[config.mk]
export PLATFORM = asap7
export DESIGN_NAME = down_count_wrap_monitor
export DESIGN_NICKNAME = d
export VERILOG_FILES = /design/src/rtl/down_count_wrap_monitor_pkg.sv /design/src/rtl/down_count_wrap_monitor_count_step_classifier.sv /design/src/rtl/down_count_wrap_monitor.sv
export SDC_FILE = /design/constraint.sdc
export NUM_CORES = 1
export LEC_CHECK = 0
export BUFFER_PORTS_ARGS = -buffer_cell BUFx2_ASAP7_75t_R
export CAP_MARGIN = 20
export CORE_ASPECT_RATIO = 0.6
export CORE_MARGIN = 1
export CORE_UTILIZATION = 54
export CORNER = BC
export DETAILED_ROUTE_END_ITERATION = 12
export MAX_ROUTING_LAYER = M5
export PLACE_DENSITY = 0.8
export SETUP_SLACK_MARGIN = 40.0
export SLEW_MARGIN = 0
export SYNTH_ARGS = -nofsm -noshare
export SYNTH_HDL_FRONTEND = slang
export SYNTH_SLANG_ARGS = --single-unit
export TNS_END_PERCENT = 30
[constraint.sdc]
# times in ps, capacitances in fF
create_clock -name clk -period 347 [get_ports clk]
set_input_delay 17.35 -clock clk [delete_from_list [all_inputs] [get_ports clk]]
set_output_delay 17.35 -clock clk [all_outputs]
set_load 0.5 [all_outputs]
[src/rtl/down_count_wrap_monitor_pkg.sv]
// Shared defaults and the step classification used by the wrap monitor.
package down_count_wrap_monitor_pkg;

    localparam int unsigned CNT_W_DEF  = 3;
    localparam int unsigned WRAP_W_DEF = 8;

    // Relationship of the current count sample to the previous one.
    typedef enum logic [1:0] {
        CLS_HOLD    = 2'd0,
        CLS_STEP    = 2'd1,
        CLS_WRAP    = 2'd2,
        CLS_ILLEGAL = 2'd3
    } step_class_e;

endpackage

[src/rtl/down_count_wrap_monitor_count_step_classifier.sv]
// Combinational classifier: compares the new count sample against the
// previous one and reports hold / decrement / wrap / illegal.
module count_step_classifier
    import down_count_wrap_monitor_pkg::*;
#(
    parameter int unsigned CNT_W = CNT_W_DEF
) (
    input  logic [CNT_W-1:0] prev_in,
    input  logic             prev_valid,
    input  logic [CNT_W-1:0] cnt_in,
    output step_class_e      step_class
);

    logic [CNT_W-1:0] prev_dec;

    assign prev_dec = prev_in - CNT_W'(1);

    // Unprimed cycles report HOLD so no wrap or error can be raised.
    always_comb begin
        step_class = CLS_ILLEGAL;
        if (!prev_valid) begin
            step_class = CLS_HOLD;
        end else if (cnt_in == prev_in) begin
            step_class = CLS_HOLD;
        end else if ((prev_in != '0) && (cnt_in == prev_dec)) begin
            step_class = CLS_STEP;
        end else if ((prev_in == '0) && (cnt_in == '1)) begin
            step_class = CLS_WRAP;
        end
    end

endmodule

[src/rtl/down_count_wrap_monitor.sv]
// Wrap monitor for a down counter: registered wrap tick, per-period wrap
// counting with an ack handshake, and sticky sequence/overrun errors.
module down_count_wrap_monitor
    import down_count_wrap_monitor_pkg::*;
#(
    parameter int unsigned CNT_W  = CNT_W_DEF,
    parameter int unsigned WRAP_W = WRAP_W_DEF
) (
    input  logic              clk,
    input  logic              rst_n,
    input  logic [CNT_W-1:0]  cnt_in,
    input  logic [WRAP_W-1:0] thresh,
    input  logic              ack,
    input  logic              err_clr,
    output logic              tick,
    output logic [WRAP_W-1:0] wrap_count,
    output logic              period_done,
    output logic              overrun,
    output logic              seq_err
);

    logic [CNT_W-1:0]  prev_q, prev_d;
    logic              prev_valid_q, prev_valid_d;
    logic              tick_q, tick_d;
    logic [WRAP_W-1:0] wrap_count_q, wrap_count_d;
    logic              period_done_q, period_done_d;
    logic              overrun_q, overrun_d;
    logic              seq_err_q, seq_err_d;

    logic [WRAP_W-1:0] wrap_inc;
    logic              complete;
    step_class_e       step_class;

    count_step_classifier #(
        .CNT_W (CNT_W)
    ) u_classifier (
        .prev_in    (prev_q),
        .prev_valid (prev_valid_q),
        .cnt_in     (cnt_in),
        .step_class (step_class)
    );

    assign wrap_inc = wrap_count_q + WRAP_W'(1);

    // Next-state: prev tracking, wrap counting, handshake and sticky flags.
    always_comb begin
        prev_d        = cnt_in;
        prev_valid_d  = 1'b1;
        tick_d        = 1'b0;
        wrap_count_d  = wrap_count_q;
        complete      = 1'b0;
        period_done_d = period_done_q;
        overrun_d     = overrun_q;
        seq_err_d     = seq_err_q;

        if (step_class == CLS_WRAP) begin
            tick_d = 1'b1;
            if ((thresh != '0) && (wrap_inc == thresh)) begin
                wrap_count_d = '0;
                complete     = 1'b1;
            end else begin
                wrap_count_d = wrap_inc;
            end
        end

        // Completion outranks ack so a period finishing under ack is still reported.
        if (complete) begin
            period_done_d = 1'b1;
        end else if (ack) begin
            period_done_d = 1'b0;
        end

        // Set conditions outrank err_clr on the sticky error flags.
        if (complete && period_done_q && !ack) begin
            overrun_d = 1'b1;
        end else if (err_clr) begin
            overrun_d = 1'b0;
        end

        if (step_class == CLS_ILLEGAL) begin
            seq_err_d = 1'b1;
        end else if (err_clr) begin
            seq_err_d = 1'b0;
        end
    end

    // State registers with asynchronous active-low reset.
    always_ff @(posedge clk or negedge rst_n) begin
        if (!rst_n) begin
            prev_q        <= '0;
            prev_valid_q  <= 1'b0;
            tick_q        <= 1'b0;
            wrap_count_q  <= '0;
            period_done_q <= 1'b0;
            overrun_q     <= 1'b0;
            seq_err_q     <= 1'b0;
        end else begin
            prev_q        <= prev_d;
            prev_valid_q  <= prev_valid_d;
            tick_q        <= tick_d;
            wrap_count_q  <= wrap_count_d;
            period_done_q <= period_done_d;
            overrun_q     <= overrun_d;
            seq_err_q     <= seq_err_d;
        end
    end

    assign tick        = tick_q;
    assign wrap_count  = wrap_count_q;
    assign period_done = period_done_q;
    assign overrun     = overrun_q;
    assign seq_err     = seq_err_q;

endmodule

[asap7_excerpts/config.mk]
# Excerpt of asap7/config.mk
# A value set with ?= is a default, which the design's own settings replace.
export DONT_USE_CELLS          = *x1p*_ASAP7* *xp*_ASAP7*
export DONT_USE_CELLS          += SDF* ICG*
export MIN_ROUTING_LAYER       ?= M2
export MIN_CLK_ROUTING_LAYER   ?= M4
export MAX_ROUTING_LAYER       ?= M7
[asap7_excerpts/tech.lef]
# Excerpt of asap7/lef/asap7_tech_1x_201209.lef
LAYER M2
  TYPE ROUTING ;
  DIRECTION HORIZONTAL ;
  WIDTH 0.018 ;
  PITCH 0.045 0.036 ;
END M2
LAYER M3
  TYPE ROUTING ;
  DIRECTION VERTICAL ;
  PITCH 0.036 ;
  WIDTH 0.018 ;
END M3
LAYER M4
  TYPE ROUTING ;
  DIRECTION HORIZONTAL ;
  PITCH 0.048 ;
  WIDTH 0.024 ;
END M4
LAYER M5
  TYPE ROUTING ;
  DIRECTION VERTICAL ;
  PITCH 0.048 ;
  WIDTH 0.024 ;
END M5
LAYER M6
  TYPE ROUTING ;
  DIRECTION HORIZONTAL ;
  PITCH 0.064 ;
  WIDTH 0.032 ;
END M6
LAYER M7
  TYPE ROUTING ;
  DIRECTION VERTICAL ;
  PITCH 0.064 ;
  WIDTH 0.032 ;
  TYPE ROUTING ;
  DIRECTION VERTICAL ;
END M7
# Excerpt of asap7/lef/asap7sc7p5t_28_R_1x_220121a.lef
SITE asap7sc7p5t
  CLASS CORE ;
  SIZE 0.054 BY 0.270 ;
END asap7sc7p5t
[asap7_excerpts/setRC.tcl]
# Excerpt of asap7/setRC.tcl
# Resistance in kohm and capacitance in fF, per um of wire. Final timing uses extracted values instead.
set_layer_rc -layer M2 -resistance 4.62311E-02 -capacitance 1.84542E-01
set_layer_rc -layer M3 -resistance 3.63251E-02 -capacitance 1.53955E-01
set_layer_rc -layer M4 -resistance 2.03083E-02 -capacitance 1.89434E-01
set_layer_rc -layer M5 -resistance 1.93005E-02 -capacitance 1.71593E-01
set_layer_rc -layer M6 -resistance 1.18619E-02 -capacitance 1.76146E-01
set_layer_rc -layer M7 -resistance 1.25311E-02 -capacitance 1.47030E-01
set_wire_rc -signal -resistance 3.23151E-02 -capacitance 1.73323E-01
set_wire_rc -clock -resistance 5.13971E-02 -capacitance 1.44549E-01
[asap7_excerpts/cells.lib]
/* Parts of the Liberty data used for synthesis and timing (excerpt, values as in the source). It
   holds, for a selection of cell families, the type with the most instances after synthesis of run
   1. Some cells of the worst setup path after synthesis of run 1 are included. Some of that path's
   arcs have their delay table, with only the index points near the path's slews and loads. Of an
   arc's conditions, only those that set its delay on the path are kept. Further tables are
   examples, with their first few index points only. All files have the units and conditions of the
   first. Other cells, attributes and tables are omitted. */
/* asap7/lib/NLDM/asap7sc7p5t_AO_RVT_FF_nldm_211120.lib.gz */
library (asap7sc7p5t_AO_RVT_FF_nldm_211120) {
  delay_model : table_lookup;
  capacitive_load_unit (1,ff);
  leakage_power_unit : "1pW";
  time_unit : "1ps";
  voltage_unit : "1V";
  nom_temperature : 0;
  nom_voltage : 0.77;
  operating_conditions (PVT_0P77V_0C) {
    process : 1;
    temperature : 0;
    voltage : 0.77;
  }
  lu_table_template (delay_template_7x7_x1) {
    variable_1 : input_net_transition;
    variable_2 : total_output_net_capacitance;
  }
  cell (AO21x1_ASAP7_75t_R) {
    area : 0.08748;
    leakage_power () {
      value : 82.0151;
    }
    pin (Y) {
      direction : output;
      function : "(A1 * A2) + (B)";
    }
    pin (A1) {
      direction : input;
      capacitance : 0.620008;
    }
    pin (A2) {
      direction : input;
      capacitance : 0.634173;
    }
    pin (B) {
      direction : input;
      capacitance : 0.634463;
    }
  }
  cell (AO221x1_ASAP7_75t_R) {
    area : 0.1458;
    pin (Y) {
      direction : output;
      function : "(A1 * A2) + (B1 * B2) + (C)";
      timing () {
        related_pin : "C";
        timing_sense : positive_unate;
        timing_type : combinational;
        when : "(A1 * !A2 * B1 * !B2)";
        cell_fall (delay_template_7x7_x1) {
          index_1 ("5, 10");
          index_2 ("0.72, 1.44");
          values ( \
            "20.9785, 23.5442", \
            "22.1031, 24.6781" \
          );
        }
      }
    }
    pin (A1) {
      direction : input;
      capacitance : 0.524398;
    }
    pin (A2) {
      direction : input;
      capacitance : 0.490212;
    }
    pin (B1) {
      direction : input;
      capacitance : 0.570435;
    }
    pin (B2) {
      direction : input;
      capacitance : 0.537586;
    }
    pin (C) {
      direction : input;
      capacitance : 0.534412;
    }
  }
}
/* asap7/lib/NLDM/asap7sc7p5t_INVBUF_RVT_FF_nldm_220122.lib.gz */
library (asap7sc7p5t_INVBUF_RVT_FF_nldm_211120) {
  lu_table_template (delay_template_7x7_x1) {
    variable_1 : input_net_transition;
    variable_2 : total_output_net_capacitance;
  }
  power_lut_template (power_template_7x7_x1) {
    variable_1 : input_transition_time;
    variable_2 : total_output_net_capacitance;
  }
  cell (BUFx6f_ASAP7_75t_R) {
    area : 0.1458;
    pin (Y) {
      direction : output;
      function : "A";
      timing () {
        related_pin : "A";
        timing_sense : positive_unate;
        timing_type : combinational;
        cell_fall (delay_template_7x7_x1) {
          index_1 ("10, 20, 40");
          index_2 ("2.88, 5.76");
          values ( \
            "13.3651, 14.9841", \
            "16.4406, 18.0847", \
            "20.8547, 22.59" \
          );
        }
      }
    }
    pin (A) {
      direction : input;
      capacitance : 1.33316;
    }
  }
  cell (INVx1_ASAP7_75t_R) {
    area : 0.04374;
    leakage_power () {
      value : 32.6162;
    }
    pin (Y) {
      direction : output;
      function : "!A";
      internal_power () {
        related_pin : "A";
        rise_power (power_template_7x7_x1) {
          index_1 ("5, 10");
          index_2 ("0.72, 1.44, 2.88");
          values ( \
            "0.156114, 0.160783, 0.164614", \
            "0.150311, 0.153121, 0.155965" \
          );
        }
      }
    }
    pin (A) {
      direction : input;
      capacitance : 0.683716;
    }
  }
}
/* asap7/lib/NLDM/asap7sc7p5t_OA_RVT_FF_nldm_211120.lib.gz */
library (asap7sc7p5t_OA_RVT_FF_nldm_211120) {
  lu_table_template (delay_template_7x7_x1) {
    variable_1 : input_net_transition;
    variable_2 : total_output_net_capacitance;
  }
  cell (OA211x2_ASAP7_75t_R) {
    area : 0.11664;
    pin (Y) {
      direction : output;
      function : "(A1 * B * C) + (A2 * B * C)";
      timing () {
        related_pin : "B";
        timing_sense : positive_unate;
        timing_type : combinational;
        when : "(A1 * A2 * C)";
        cell_fall (delay_template_7x7_x1) {
          index_1 ("20, 40");
          index_2 ("1.44, 2.88");
          values ( \
            "30.2822, 33.1619", \
            "37.2423, 40.0897" \
          );
        }
      }
    }
    pin (A1) {
      direction : input;
      capacitance : 0.541166;
    }
    pin (A2) {
      direction : input;
      capacitance : 0.570419;
    }
    pin (B) {
      direction : input;
      capacitance : 0.437017;
    }
    pin (C) {
      direction : input;
      capacitance : 0.447261;
    }
  }
}
/* asap7/lib/NLDM/asap7sc7p5t_SIMPLE_RVT_FF_nldm_211120.lib.gz */
library (asap7sc7p5t_SIMPLE_RVT_FF_nldm_250407) {
  lu_table_template (delay_template_7x7) {
    variable_1 : input_net_transition;
    variable_2 : total_output_net_capacitance;
  }
  cell (NOR2x1_ASAP7_75t_R) {
    area : 0.08748;
    pin (Y) {
      direction : output;
      function : "(!A * !B)";
      timing () {
        related_pin : "B";
        timing_sense : negative_unate;
        timing_type : combinational;
        cell_rise (delay_template_7x7) {
          index_1 ("20, 40");
          index_2 ("1.44, 2.88");
          values ( \
            "11.9025, 16.3684", \
            "15.1058, 20.9371" \
          );
        }
      }
    }
    pin (A) {
      direction : input;
      capacitance : 1.08944;
    }
    pin (B) {
      direction : input;
      capacitance : 1.10419;
    }
  }
  cell (OR4x1_ASAP7_75t_R) {
    area : 0.10206;
    pin (Y) {
      direction : output;
      function : "(A) + (B) + (C) + (D)";
      timing () {
        related_pin : "D";
        timing_sense : positive_unate;
        timing_type : combinational;
        cell_fall (delay_template_7x7) {
          index_1 ("5, 10");
          index_2 ("1.44, 2.88, 5.76");
          values ( \
            "28.3551, 33.0621, 40.9857", \
            "29.148, 33.85, 41.7729" \
          );
        }
      }
    }
    pin (A) {
      direction : input;
      capacitance : 0.65693;
    }
    pin (B) {
      direction : input;
      capacitance : 0.613645;
    }
    pin (C) {
      direction : input;
      capacitance : 0.612334;
    }
    pin (D) {
      direction : input;
      capacitance : 0.630443;
    }
  }
  cell (XNOR2x2_ASAP7_75t_R) {
    area : 0.16038;
    pin (Y) {
      direction : output;
      function : "(A * B) + (!A * !B)";
      timing () {
        related_pin : "A";
        timing_sense : negative_unate;
        timing_type : combinational;
        when : "!B";
        cell_fall (delay_template_7x7) {
          index_1 ("10, 20, 40");
          index_2 ("1.44, 2.88");
          values ( \
            "25.8455, 28.4222", \
            "28.2334, 30.7988", \
            "31.4746, 34.0404" \
          );
        }
      }
    }
    pin (A) {
      direction : input;
      capacitance : 1.08224;
    }
    pin (B) {
      direction : input;
      capacitance : 1.01434;
    }
  }
}
/* asap7/lib/NLDM/asap7sc7p5t_SEQ_RVT_FF_nldm_220123.lib */
library (asap7sc7p5t_SEQ_RVT_FF_nldm_220123) {
  lu_table_template (delay_template_7x7) {
    variable_1 : input_net_transition;
    variable_2 : total_output_net_capacitance;
  }
  power_lut_template (passive_power_template_7x1) {
    variable_1 : input_transition_time;
  }
  cell (DFFASRHQNx1_ASAP7_75t_R) {
    area : 0.37908;
    leakage_power () {
      value : 190.671;
    }
    pin (QN) {
      direction : output;
      function : "IQN";
      timing () {
        related_pin : "CLK";
        timing_sense : non_unate;
        timing_type : rising_edge;
        cell_fall (delay_template_7x7) {
          index_1 ("5, 10");
          index_2 ("0.72, 1.44, 2.88");
          values ( \
            "36.5224, 40.4407, 46.7566", \
            "38.0546, 41.9779, 48.2945" \
          );
        }
      }
    }
    pin (CLK) {
      direction : input;
      capacitance : 0.503152;
      internal_power () {
        when : "(!D * !RESETN * !SETN * !QN)";
        rise_power (passive_power_template_7x1) {
          index_1 ("5, 10, 20");
          values ( \
            "0.3345, 0.32966, 0.324972" \
          );
        }
      }
    }
    pin (D) {
      direction : input;
      capacitance : 0.623429;
    }
    pin (RESETN) {
      direction : input;
      capacitance : 0.802909;
    }
    pin (SETN) {
      direction : input;
      capacitance : 1.16446;
    }
    ff (IQN,IQNN) {
      clear : "!SETN";
      clocked_on : "CLK";
      next_state : "!D";
      preset : "!RESETN";
    }
  }
}
* The excerpt's cells in the synthesized netlist of run 1
** Cells by type
- INVx1 :: number 20, total area 0.875 sq um
- DFFASRHQNx1 :: number 16, total area 6.065 sq um
- AO21x1 :: number 9, total area 0.787 sq um
- XNOR2x2 :: number 6, total area 0.962 sq um
- OR4x1 :: number 6, total area 0.612 sq um
- NOR2x1 :: number 5, total area 0.437 sq um
- BUFx6f :: number 2, total area 0.292 sq um
- OA211x2 :: number 2, total area 0.233 sq um
- AO221x1 :: number 1, total area 0.146 sq um
- other types (19) :: number 45, total area 4.811 sq um
- all cells :: number 112, total area 15.222 sq um

* Cell delays on the worst setup path before layout of run 1
Ideal clock, no wire load.
** Launch
- Path type :: register -> register
- Clock arrival at the launching flip-flop :: 0.0 ps
** Arc by arc
- DFFASRHQNx1 :: timing arc CLK->QN, transitions rise->fall, input transition 0.0 ps, fanout 1, load capacitance 1.33 fF, cell delay 38.3 ps, output arrival 38.3 ps
- BUFx6f :: timing arc A->Y, transitions fall->fall, input transition 18.3 ps, fanout 8, load capacitance 5.48 fF, cell delay 17.4 ps, output arrival 55.7 ps
- OR4x1 :: timing arc D->Y, transitions fall->fall, input transition 8.4 ps, fanout 6, load capacitance 5.11 fF, cell delay 39.7 ps, output arrival 95.4 ps
- NOR2x1 :: timing arc B->Y, transitions fall->rise, input transition 31.5 ps, fanout 2, load capacitance 1.72 fF, cell delay 14.8 ps, output arrival 110.2 ps
- XNOR2x2 :: timing arc A->Y, transitions rise->fall, input transition 19.2 ps, fanout 1, load capacitance 0.66 fF, cell delay 26.7 ps, output arrival 136.8 ps
- OR4x1 :: timing arc A->Y, transitions fall->fall, input transition 6.7 ps, fanout 1, load capacitance 0.61 fF, cell delay 21.6 ps, output arrival 158.5 ps
- OR4x2 :: timing arc B->Y, transitions fall->fall, input transition 9.4 ps, fanout 9, load capacitance 4.98 fF, cell delay 37.8 ps, output arrival 196.3 ps
- OA211x2 :: timing arc B->Y, transitions fall->fall, input transition 21.3 ps, fanout 1, load capacitance 0.53 fF, cell delay 28.9 ps, output arrival 225.2 ps
- AO221x1 :: timing arc C->Y, transitions fall->fall, input transition 9.0 ps, fanout 1, load capacitance 0.62 fF, cell delay 21.5 ps, output arrival 246.7 ps
** End of the path
- Arrival :: 246.7 ps
- Data required time :: 341.2 ps
- Slack :: 94.5 ps

==> results of run 1 <==
-- cells in the final DEF (no fill, tap or decap) --
cell type     n
OAI22x1       1
OA211x2       2
AOI21x1       4
AND4x1        1
AO221x1       1
AND3x1        5
OR3x1         3
OR3x2         1
AND2x2        3
AO21x1        9
DFFASRHQNx1  16
NOR2x1        5
OR2x2         4
INVx1        20
BUFx2        41
XOR2x2        2
OR4x1         6
AND5x1        1
AO22x1        2
OR4x2         1
OR5x1         1
BUFx8         1
OA21x2        2
NAND2x1       6
AO32x1        4
TIEHIx1      17
XNOR2x1       2
NOR3x1        1
XNOR2x2       6
-- final cells by class --
type / instances / area share (%)
Inverter: 20 / 4.46
Timing Repair Buffer: 38 / 14.1
Sequential cell: 16 / 30.9
Tap cell: 28 / 4.16
Multi-Input combinational cell: 73 / 40.5
Clock buffer: 4 / 2.01
Tie cell: 17 / 3.79
-- state kept, by name, indices dropped and copies added (netlist names) --
signal        count
seq_err           1
period_done       1
prev_q            3
overrun           1
wrap_count        8
tick              1
prev_valid_q      1
-- power breakdown --
part	switching [uW]	internal, uW
sequential	3.80	47.4
combinational	15.8	17.6
clock	22.2	24.6
total	41.8	89.7
-- synthesized netlist by cell type --
| cell type | number | area (um^2) |
|---|---|---|
| AO221x1 | 1 | 0.146 |
| OA21x2 | 2 | 0.204 |
| OR2x2 | 4 | 0.350 |
| AND2x2 | 3 | 0.262 |
| OAI22x1 | 1 | 0.146 |
| AOI21x1 | 4 | 0.467 |
| OR4x1 | 6 | 0.612 |
| AND4x1 | 1 | 0.102 |
| NAND2x1 | 6 | 0.525 |
| OA211x2 | 2 | 0.233 |
| OR3x1 | 3 | 0.262 |
| XNOR2x1 | 2 | 0.350 |
| OR4x2 | 1 | 0.117 |
| INVx1 | 20 | 0.875 |
| AO22x1 | 2 | 0.262 |
| DFFASRHQNx1 | 16 | 6.07 |
| AO32x1 | 4 | 0.467 |
| AO21x1 | 9 | 0.787 |
| AND3x1 | 5 | 0.437 |
| TIEHIx1 | 1 | 0.0437 |
| OR5x1 | 1 | 0.117 |
| NOR2x1 | 5 | 0.437 |
| NOR3x1 | 1 | 0.160 |
| OR3x2 | 1 | 0.102 |
| AND5x1 | 1 | 0.117 |
| XOR2x2 | 2 | 0.321 |
| BUFx6f | 2 | 0.292 |
| XNOR2x2 | 6 | 0.962 |
-- logic make-up after synthesis --
kind of cell | Yosys count
other | 1
AOI/OAI and AO/OA | 25
and+or+nand+nor | 38
buffers and inverters | 22
DFF | 16
xor gates and xnor gates | 10
-- routing by layer --
metal / track usage [%] / up-vias / routed length [um]
M1: - / 476 / -
M4: 2.98 / 21 / 43
M6: - / 0 / 0
M2: 17.1 / 660 / 111
M3: 13.9 / 105 / 138
M7: - / - / 0
M5: 2.85 / 0 / 15
-- tightest hold or removal path, delay by kind of cell --
family	cells	cell delay [ps]
buf+inv	3	45
-- worst max path at each step --
stage                                endpoint  slack (ps)  depth (start not counted)                 startpoint
global placement    wrap_count[5]$_DFFE_PN0P_          85                          7  wrap_count[0]$_DFFE_PN0P_
CTS                 wrap_count[5]$_DFFE_PN0P_          79                          7  wrap_count[0]$_DFFE_PN0P_
finish              wrap_count[5]$_DFFE_PN0P_          76                          7  wrap_count[0]$_DFFE_PN0P_
floorplan           wrap_count[5]$_DFFE_PN0P_          94                          8  wrap_count[0]$_DFFE_PN0P_
global route        wrap_count[5]$_DFFE_PN0P_          72                          7  wrap_count[0]$_DFFE_PN0P_
detailed placement  wrap_count[5]$_DFFE_PN0P_          80                          7  wrap_count[0]$_DFFE_PN0P_
-- metrics by stage --
| stage | power [uW] | utilization (%) | std cells |
|---|---|---|---|
| 2_1_floorplan | 75.1 | - | 128 |
| 3_3_place_gp | 82.5 | 71.3 | 180 |
| 3_5_place_dp | 82.9 | 71.3 | 180 |
| 4_1_cts | 131 | 76.0 | 195 |
| 5_1_grt | 135 | 76.2 | 196 |
| 6_report | 132 | 76.2 | 196 |
==> out/qor.yml, run 1 <==
status:
  status: "complete, no violations"
timing:
  grt_setup_unrepaired: "false"
  period_share_pct: 78.2
  final_hold_viol_count: 0
  final_max_slew_viol_count: 0
  fmax_mhz: 3680
  setup_slack_ps: 75.6
  max_slew.worst_pin.slew_ps: 50.7
  hold_ws_ps: 8.51
  tns_ps: 0
  period_minus_slack_ps: 271
  fin_skew_ps: 2.19
  setup_violations: 0
  slew_headroom_pct: 84.2
cts:
  cts-htree-levels: 1
  clk_pin_slew_ps: 20
  postCtsSetupRepairBufs: 0
  clock_latency_ps: 33
  cts_tree: "built"
  cts_root_buf: "BUFx2"
  hold_buffers: 11
  cts_resized: 0
  clock-sinks: 16
  cts_buffers: 3
  clock_path_buffers: 2
drt:
  vias: 1262
  ant_nets: 0
  finalWirelength_um: 308
  drt_iter0_markers: 13
  avgViaCountPerCell: 6.44
  drc: 0
  wire_per_inst_um: 1.57
  drt_pass1_iterations: 2
min_path:
  hold_path_class: "in2async"
setup_path:
  cp.arrival_ps: 303
  crit_type: "reg2reg"
  cp-end-kind: "flip-flop"
  timing.rr.start: "wrap_count[0]$_DFFE_PN0P_"
  crit_buf_inv: 0
  critPathRequiredTime_ps: 378
  cp_slowest_cell: "DFFASRHQNx1"
  cp_cell_sequence: "OR4x1 -> NOR2x1 -> XNOR2x2 -> OR4x1 -> OR4x2 -> OA211x2 -> AO221x1"
  start_kind: "flip-flop"
  slowest_delay_ps: 62
  path_max_fanout: 9
  reg2reg_depth: 7
  cp_top_family: "simple AND/OR/NAND/NOR gates"
  cpMostUsedCell: "OR4x1"
  reg2reg_to: "wrap_count[5]$_DFFE_PN0P_"
  reg2reg_slack_ps: 76
floorplan:
  start_util_pct: 59.2
  io_pins: 27
  core_region_area_um2: 25.7
  die_h_um: 6.11
  die_w_um: 8.85
  die-area_um2: 54.1
  placementRows: 14
final_layout:
  antenna_cells: 0
  seq_area_um2: 6.07
  fill_cells: 143
  multiInputGateArea_um2: 7.95
  syn_to_final_growth_pct: 28.8
  layout-drive-gt1-share_pct: 37.5
  layout.nets: 184
  stdcell_area_um2: 19.6
global_routing:
  grt_max_degree: 14
  grt_pass1_wl_um: 503
  grt_pass1_vias: 1144
  grt_usage_pct: 9.78
  grt.overflow.total: 0
logic_synthesis:
  synthAdderAreaFrac_pct: 0
  ys_seq_area_share_pct: 39.8
  synthXorXnorAreaFrac_pct: 10.7
  synth_area_um2: 15.2
  yosys.area_share.simple_pct: 23.7
  avgSynthCellArea_um2: 0.136
  ys_seq_elements: 16
  synth_compound_area_share_pct: 17.8
  synth_comb_area_leader: "simple AND/OR/NAND/NOR gates"
  ys_types: 28
  synth_warnings: 1
  synth_cells: 112
placement:
  hpwl_um: 242
  io_buffers: 26
  routabilityCongestion: 0.547
  post-place-ws_ps: 80.3
  placed_area_um2: 18.3
power:
  leakage_uw: 0.00986
  ir_drop_v: 0.00216
  p_per_area_nw_per_um2: 6710
run:
  drv_cap: 0
(Power assumes the default switching activity.)
==> run 2, diff against run 1 <==
ABC_AREA = 1   (was unset)
CORE_UTILIZATION = 56   (was 54)
PLACE_DENSITY = 0.81   (was 0.8)
clock period = 255 ps   (was 347 ps; I/O delays follow)
==> out/qor.yml, run 2 <==
logic_synthesis:
  synthFlopType: "DFFASRHQNx1"
  synth.area.top_cells: "DFFASRHQNx1, NAND2x1, OAI21x1, NOR2x1, INVx1"
  synth_area_um2: 18.5
  synth_cells: 135
  ys_types: 28
  ys_seq_elements: 16
  async_flop_share_pct: 100
  ys_seq_area_share_pct: 32.8
  synth_top_area_share_pct: 32.8
  synth_top_cell_by_area: "DFFASRHQNx1"
  synth.top_cells.by_count: "NAND2x1, INVx1, DFFASRHQNx1"
  synth_warnings: 1
  yosysMostFrequentCell: "NAND2x1"
  avgSynthCellArea_um2: 0.137
final_layout:
  layout.nets: 215
  largest_reg_flops: 8
  final_cell_mix: "BUFx2, NAND2x1, INVx1"
  syn_to_final_growth_pct: 29.5
  final_common_cell: "BUFx2"
  stdcell_area_um2: 23.9
  antenna_cells: 0
  layout-drive-gt1-share_pct: 37.7
floorplan:
  io_pins: 27
  die-area_um2: 60.7
  die_w_um: 9.41
  die_h_um: 6.45
  placementRows: 16
  start_util_pct: 58.2
  core_region_area_um2: 31.7
drt:
  wire_per_inst_um: 1.55
  drt_iter0_markers: 24
  finalWirelength_um: 357
  avgViaCountPerCell: 5.91
  ant_nets: 0
  drt_pass1_iterations: 3
  vias: 1366
  drc: 0
cts:
  cts_resized: 0
  clock-sinks: 16
  clock_latency_ps: 33
  cts_buffers: 3
  clock_path_buffers: 2
  clk_pin_slew_ps: 21
  cts_tree: "built"
  cts_root_buf: "BUFx2"
  cts-htree-levels: 1
setup_path:
  crit_type: "reg2reg"
  path_max_fanout: 4
  cp_slowest_cell: "DFFASRHQNx1"
  reg2reg_to: "overrun$_DFFE_PN0P_"
  reg2reg_slack_ps: 43
  cp.arrival_ps: 233
  crit_buf_inv: 2
  cp_top_family: "flip-flops"
  cp-endpoint: "overrun$_DFFE_PN0P_"
  cpMostUsedCell: "OAI21x1"
  cp-end-kind: "flip-flop"
  reg2reg_depth: 9
  cp_cell_sequence: "BUFx6f -> NOR3x2 -> XOR2x2 -> XOR2x1 -> OAI21x1 -> NOR2x2 -> NAND3x1 -> OAI21x1 -> BUFx2"
  slowest_delay_ps: 57
  startpoint: "wrap_count[1]$_DFFE_PN0P_"
  cp.depth: 9
  critPathRequiredTime_ps: 276
  timing.rr.start: "wrap_count[1]$_DFFE_PN0P_"
  start_kind: "flip-flop"
timing:
  tns_ps: 0
  final_max_slew_viol_count: 0
  fmax_mhz: 4720
  setup_violations: 0
  max_slew.worst_pin.slew_ps: 52.4
  grt_setup_unrepaired: "true"
  fin_skew_ps: 2.25
  period_minus_slack_ps: 212
  period_share_pct: 83.1
  slew_headroom_pct: 83.6
  final_hold_viol_count: 0
placement:
  placed_area_um2: 21.9
  routabilityCongestion: 0.586
  io_buffers: 26
  hpwl_um: 276
global_routing:
  grt_max_degree: 17
  grt.overflow.total: 0
  grt_pass1_vias: 1260
  grt_pass1_wl_um: 556
  grt_usage_pct: 9.58
min_path:
  hold_path_class: "in2reg"
  hp-start: "cnt_in[0]"
status:
  status: "complete, no violations"
power:
  leakage_uw: 0.0135
  ir_drop_v: 0.00261
  p_per_area_nw_per_um2: 8140
run:
  drv_cap: 0
==> run 2: cell types whose count changed after synthesis, moves of 4 or more <==
cell / before / now
NAND2x1: 6 / 23
OAI21x1: 0 / 13
AO21x1: 9 / 0
NOR2x1: 5 / 13
NOR2x2: 0 / 5
OR4x1: 6 / 1
XNOR2x2: 6 / 1
XOR2x1: 0 / 4
==> run 2: worst min path at each step <==
stage | endpoint | slack, ps | cells after the start
detailed placement | prev_q[0]$_DFF_PN0_ | 16 | 1
CTS | prev_q[0]$_DFF_PN0_ | 3 | 3
global route | prev_q[2]$_DFF_PN0_ | 3 | 3
floorplan | overrun$_DFFE_PN0P_ | -4 | 0
finish | prev_q[0]$_DFF_PN0_ | 4 | 3
global placement | prev_q[0]$_DFF_PN0_ | 16 | 1
==> run 2: area by class of cell <==
type,count,area [um^2]
timing repair buffer,45,3.57
tap,32,0.933
fill,165,7.80
clock buffer,4,0.394
inverter,25,1.20
sequential,16,6.07
multi-input combinational,92,11.0
tie,17,0.744
==> run 2: repair_timing <==
| action | in CTS | in global routing |
|---|---|---|
| hold buffers | 11 | 0 |
| setup buffers | 3 | 5 |
| endpoints found under the setup margin | 8 | 9 |
| gates cloned | 0 | 0 |
| pin swaps | 0 | 1 |
| endpoints found under the hold margin | 22 | 0 |
==> run 2: worst register-to-register path, delay by kind of cell, from the launching register on <==
| kind | cells | stage delay [ps] |
|---|---|---|
| flip-flops | 1 | 57 |
| AND/OR/NAND/NOR | 3 | 35 |
| XOR/XNOR | 2 | 50 |
| AO/OA/AOI/OAI | 2 | 23 |
| buffers and inverters | 2 | 35 |
==> run 2: per-layer routing <==
metal,wire [um],up-vias,global-route usage [%],part of all wire [%]
M3,162,106,13.8,45
M4,43,14,2.85,12
M5,10,0,1.89,2.8
M1,-,521,-,-
M6,0,0,-,0
M2,141,725,17.3,39
M7,0,-,-,0
==> run 2: kinds of logic after synthesis <==
kind of cell / synth area share, %
buffers and inverters: 7.26
xor gates and xnor gates: 9.00
other: 0.237
and+or+nand+nor: 37.7
AOI/OAI and AO/OA: 12.9
DFF: 32.8
==> run 2: stage by stage <==
stage / total power [uW] / util [%] / worst slack [ps] / hold WS [ps] / instances
after CTS: 195 / 73.9 / 43.5 / 3.03 / 226
after detailed placement: 123 / 68.9 / 31.2 / 16.4 / 208
after global placement: 122 / 68.9 / 35.7 / 16.1 / 208
final: 195 / 75.4 / 43.0 / 4.43 / 231
after floorplan: 112 / - / 50.8 / -4.15 / 151
after global routing: 201 / 75.4 / 38.5 / 3.31 / 231
==> run 2: power by group <==
group / switching, uW / internal, uW
registers: 3.16 / 64.1
logic: 33.1 / 30.0
clock network: 30.8 / 33.5
total: 67.1 / 128
==> run 3, diff against run 2 <==
clock period = 220 ps   (was 255 ps; I/O delays follow)
==> out/qor.yml, run 3 (synthesized netlist as in run 2, its figures left out) <==
status:
  status: "complete, no violations"
setup_path:
  reg2reg_slack_ps: 9
  reg2reg_to: "wrap_count[2]$_DFFE_PN0P_"
  path_max_fanout: 8
  timing.rr.start: "wrap_count[1]$_DFFE_PN0P_"
  cp-end-kind: "flip-flop"
  cp.arrival_ps: 232
  reg2reg_depth: 8
  startpoint: "wrap_count[1]$_DFFE_PN0P_"
  critPathRequiredTime_ps: 242
  crit_type: "reg2reg"
  start_kind: "flip-flop"
timing:
  period_share_pct: 95.8
  final_max_slew_viol_count: 0
  slew_headroom_pct: 83.7
  max_slew.worst_pin.slew_ps: 52.3
  tns_ps: 0
  hold_ws_ps: 1.18
  fin_skew_ps: 2.89
  period_minus_slack_ps: 211
  setup_violations: 0
  fmax_mhz: 4750
  grt_setup_unrepaired: "true"
  final_hold_viol_count: 0
drt:
  drc: 0
  drt_iter0_markers: 9
  top_layer: "M5"
  wl_m3_um: 187
  avgViaCountPerCell: 5.87
  drt_pass1_iterations: 2
  finalWirelength_um: 398
  ant_nets: 0
  wl_m4_um: 43
  drt-m2-wl_um: 151
  wire_per_inst_um: 1.67
  vias: 1404
cts:
  clk_pin_slew_ps: 22
  cts_buffers: 3
  clock-sinks: 16
  clock_path_buffers: 2
  cts-htree-levels: 1
  clock_latency_ps: 33
  cts_resized: 0
  cts_root_buf: "BUFx2"
  cts_tree: "built"
floorplan:
  die-area_um2: 60.7
  start_util_pct: 58.2
  placementRows: 16
  core_region_area_um2: 31.7
  io_pins: 27
  die_h_um: 6.45
  die_w_um: 9.41
final_layout:
  final_core_util_pct: 77.5
  largest_reg_flops: 8
  final_common_cell: "BUFx2"
  syn_to_final_growth_pct: 33.1
  final_cell_mix: "BUFx2, NAND2x1, INVx1"
  antenna_cells: 0
  layout-drive-gt1-share_pct: 40.1
  layout.nets: 223
  fill_cells: 154
power:
  ir_drop_v: 0.00262
  pwr-share-seq_pct: 33.3
  power.switching_uw: 80.5
  internal-power_uw: 152
  leakage_uw: 0.0143
  switching_share_pct: 34.6
  p_clk_share_pct: 32.6
  combPwrFrac_pct: 34.1
  p_per_area_nw_per_um2: 9470
global_routing:
  grt_usage_pct: 10.4
  grt_max_degree: 17
  grt_pass1_vias: 1337
  grt.overflow.total: 0
  grt_pass1_wl_um: 616
min_path:
  hold_depth: 3
  hold-path-endpoint: "prev_q[2]$_DFF_PN0_"
  hold_path_class: "in2reg"
  hp-start: "cnt_in[2]"
placement:
  routabilityCongestion: 0.604
  hpwl_um: 276
  io_buffers: 26
run:
  drv_cap: 0
run 3: cell types whose count changed in the layout (fill, tap and decap cells not counted), sizes merged:
| cell | delta |
|---|---|
| BUF | +8 |
run 3: power by group through the flow:
stage                     clock network [uW]  registers, uW  logic [uW]
after detailed placement                   0           79.7        66.8
after global routing                    80.2           77.7        82.7
final                                   75.9           77.6        79.4
after global placement                     0           79.6        65.9
after CTS                               76.2           77.4        74.9
after floorplan                            0           79.8        50.0
run 3: stage by stage:
stage | power [uW] | setup slack (ps) | std cells | area (um^2)
after floorplan | 130 | 17.1 | 151 | 19.2
after global placement | 146 | 13.2 | 212 | 22.3
after detailed placement | 147 | 9.39 | 212 | 22.3
after CTS | 228 | 14.7 | 232 | 24.0
after global routing | 241 | 4.90 | 239 | 24.6
final | 233 | 9.34 | 239 | 24.6
run 3: how the worst max path moves through the flow:
| stage | end | depth (start not counted) | slack [ps] |
|---|---|---|---|
| global placement | wrap_count[5]$_DFFE_PN0P_ | 8 | 13 |
| CTS | wrap_count[2]$_DFFE_PN0P_ | 8 | 15 |
| floorplan | wrap_count[5]$_DFFE_PN0P_ | 9 | 17 |
| detailed placement | wrap_count[5]$_DFFE_PN0P_ | 8 | 9 |
| finish | wrap_count[2]$_DFFE_PN0P_ | 8 | 9 |
| global route | wrap_count[5]$_DFFE_PN0P_ | 8 | 5 |
run 3: area by class of cell:
class                           count  area (um^2)  area share, %
Inverter                           25         1.20           4.86
Clock buffer                        4        0.394           1.60
Tie cell                           17        0.744           3.02
Multi-Input combinational cell     92         11.0           44.8
Sequential cell                    16         6.07           24.7
Tap cell                           32        0.933           3.80
Timing Repair Buffer               53         4.23           17.2
run 3: per-layer routing:
| layer | vias up | global-route usage (%) |
|---|---|---|
| M6 | 0 | - |
| M1 | 539 | - |
| M4 | 24 | 2.51 |
| M3 | 104 | 15.9 |
| M2 | 737 | 18.5 |
| M5 | 0 | 1.96 |
| M7 | - | - |
run 3: worst max-delay path, stage by stage, from the launching register on:
cell	delay [ps]
DFFASRHQNx1	58
BUFx3	23
NOR3x2	13
XOR2x2	27
XOR2x1	20
OAI21x1	10
NOR2x2	13
AND2x4	21
OAI21x1	12
run 3: repair_timing:
action	4_1_cts	5_1_grt
pin swaps	6	5
endpoints found under the setup margin	11	11
endpoints found under the hold margin	22	0
setup buffers	6	7
hold buffers	10	0
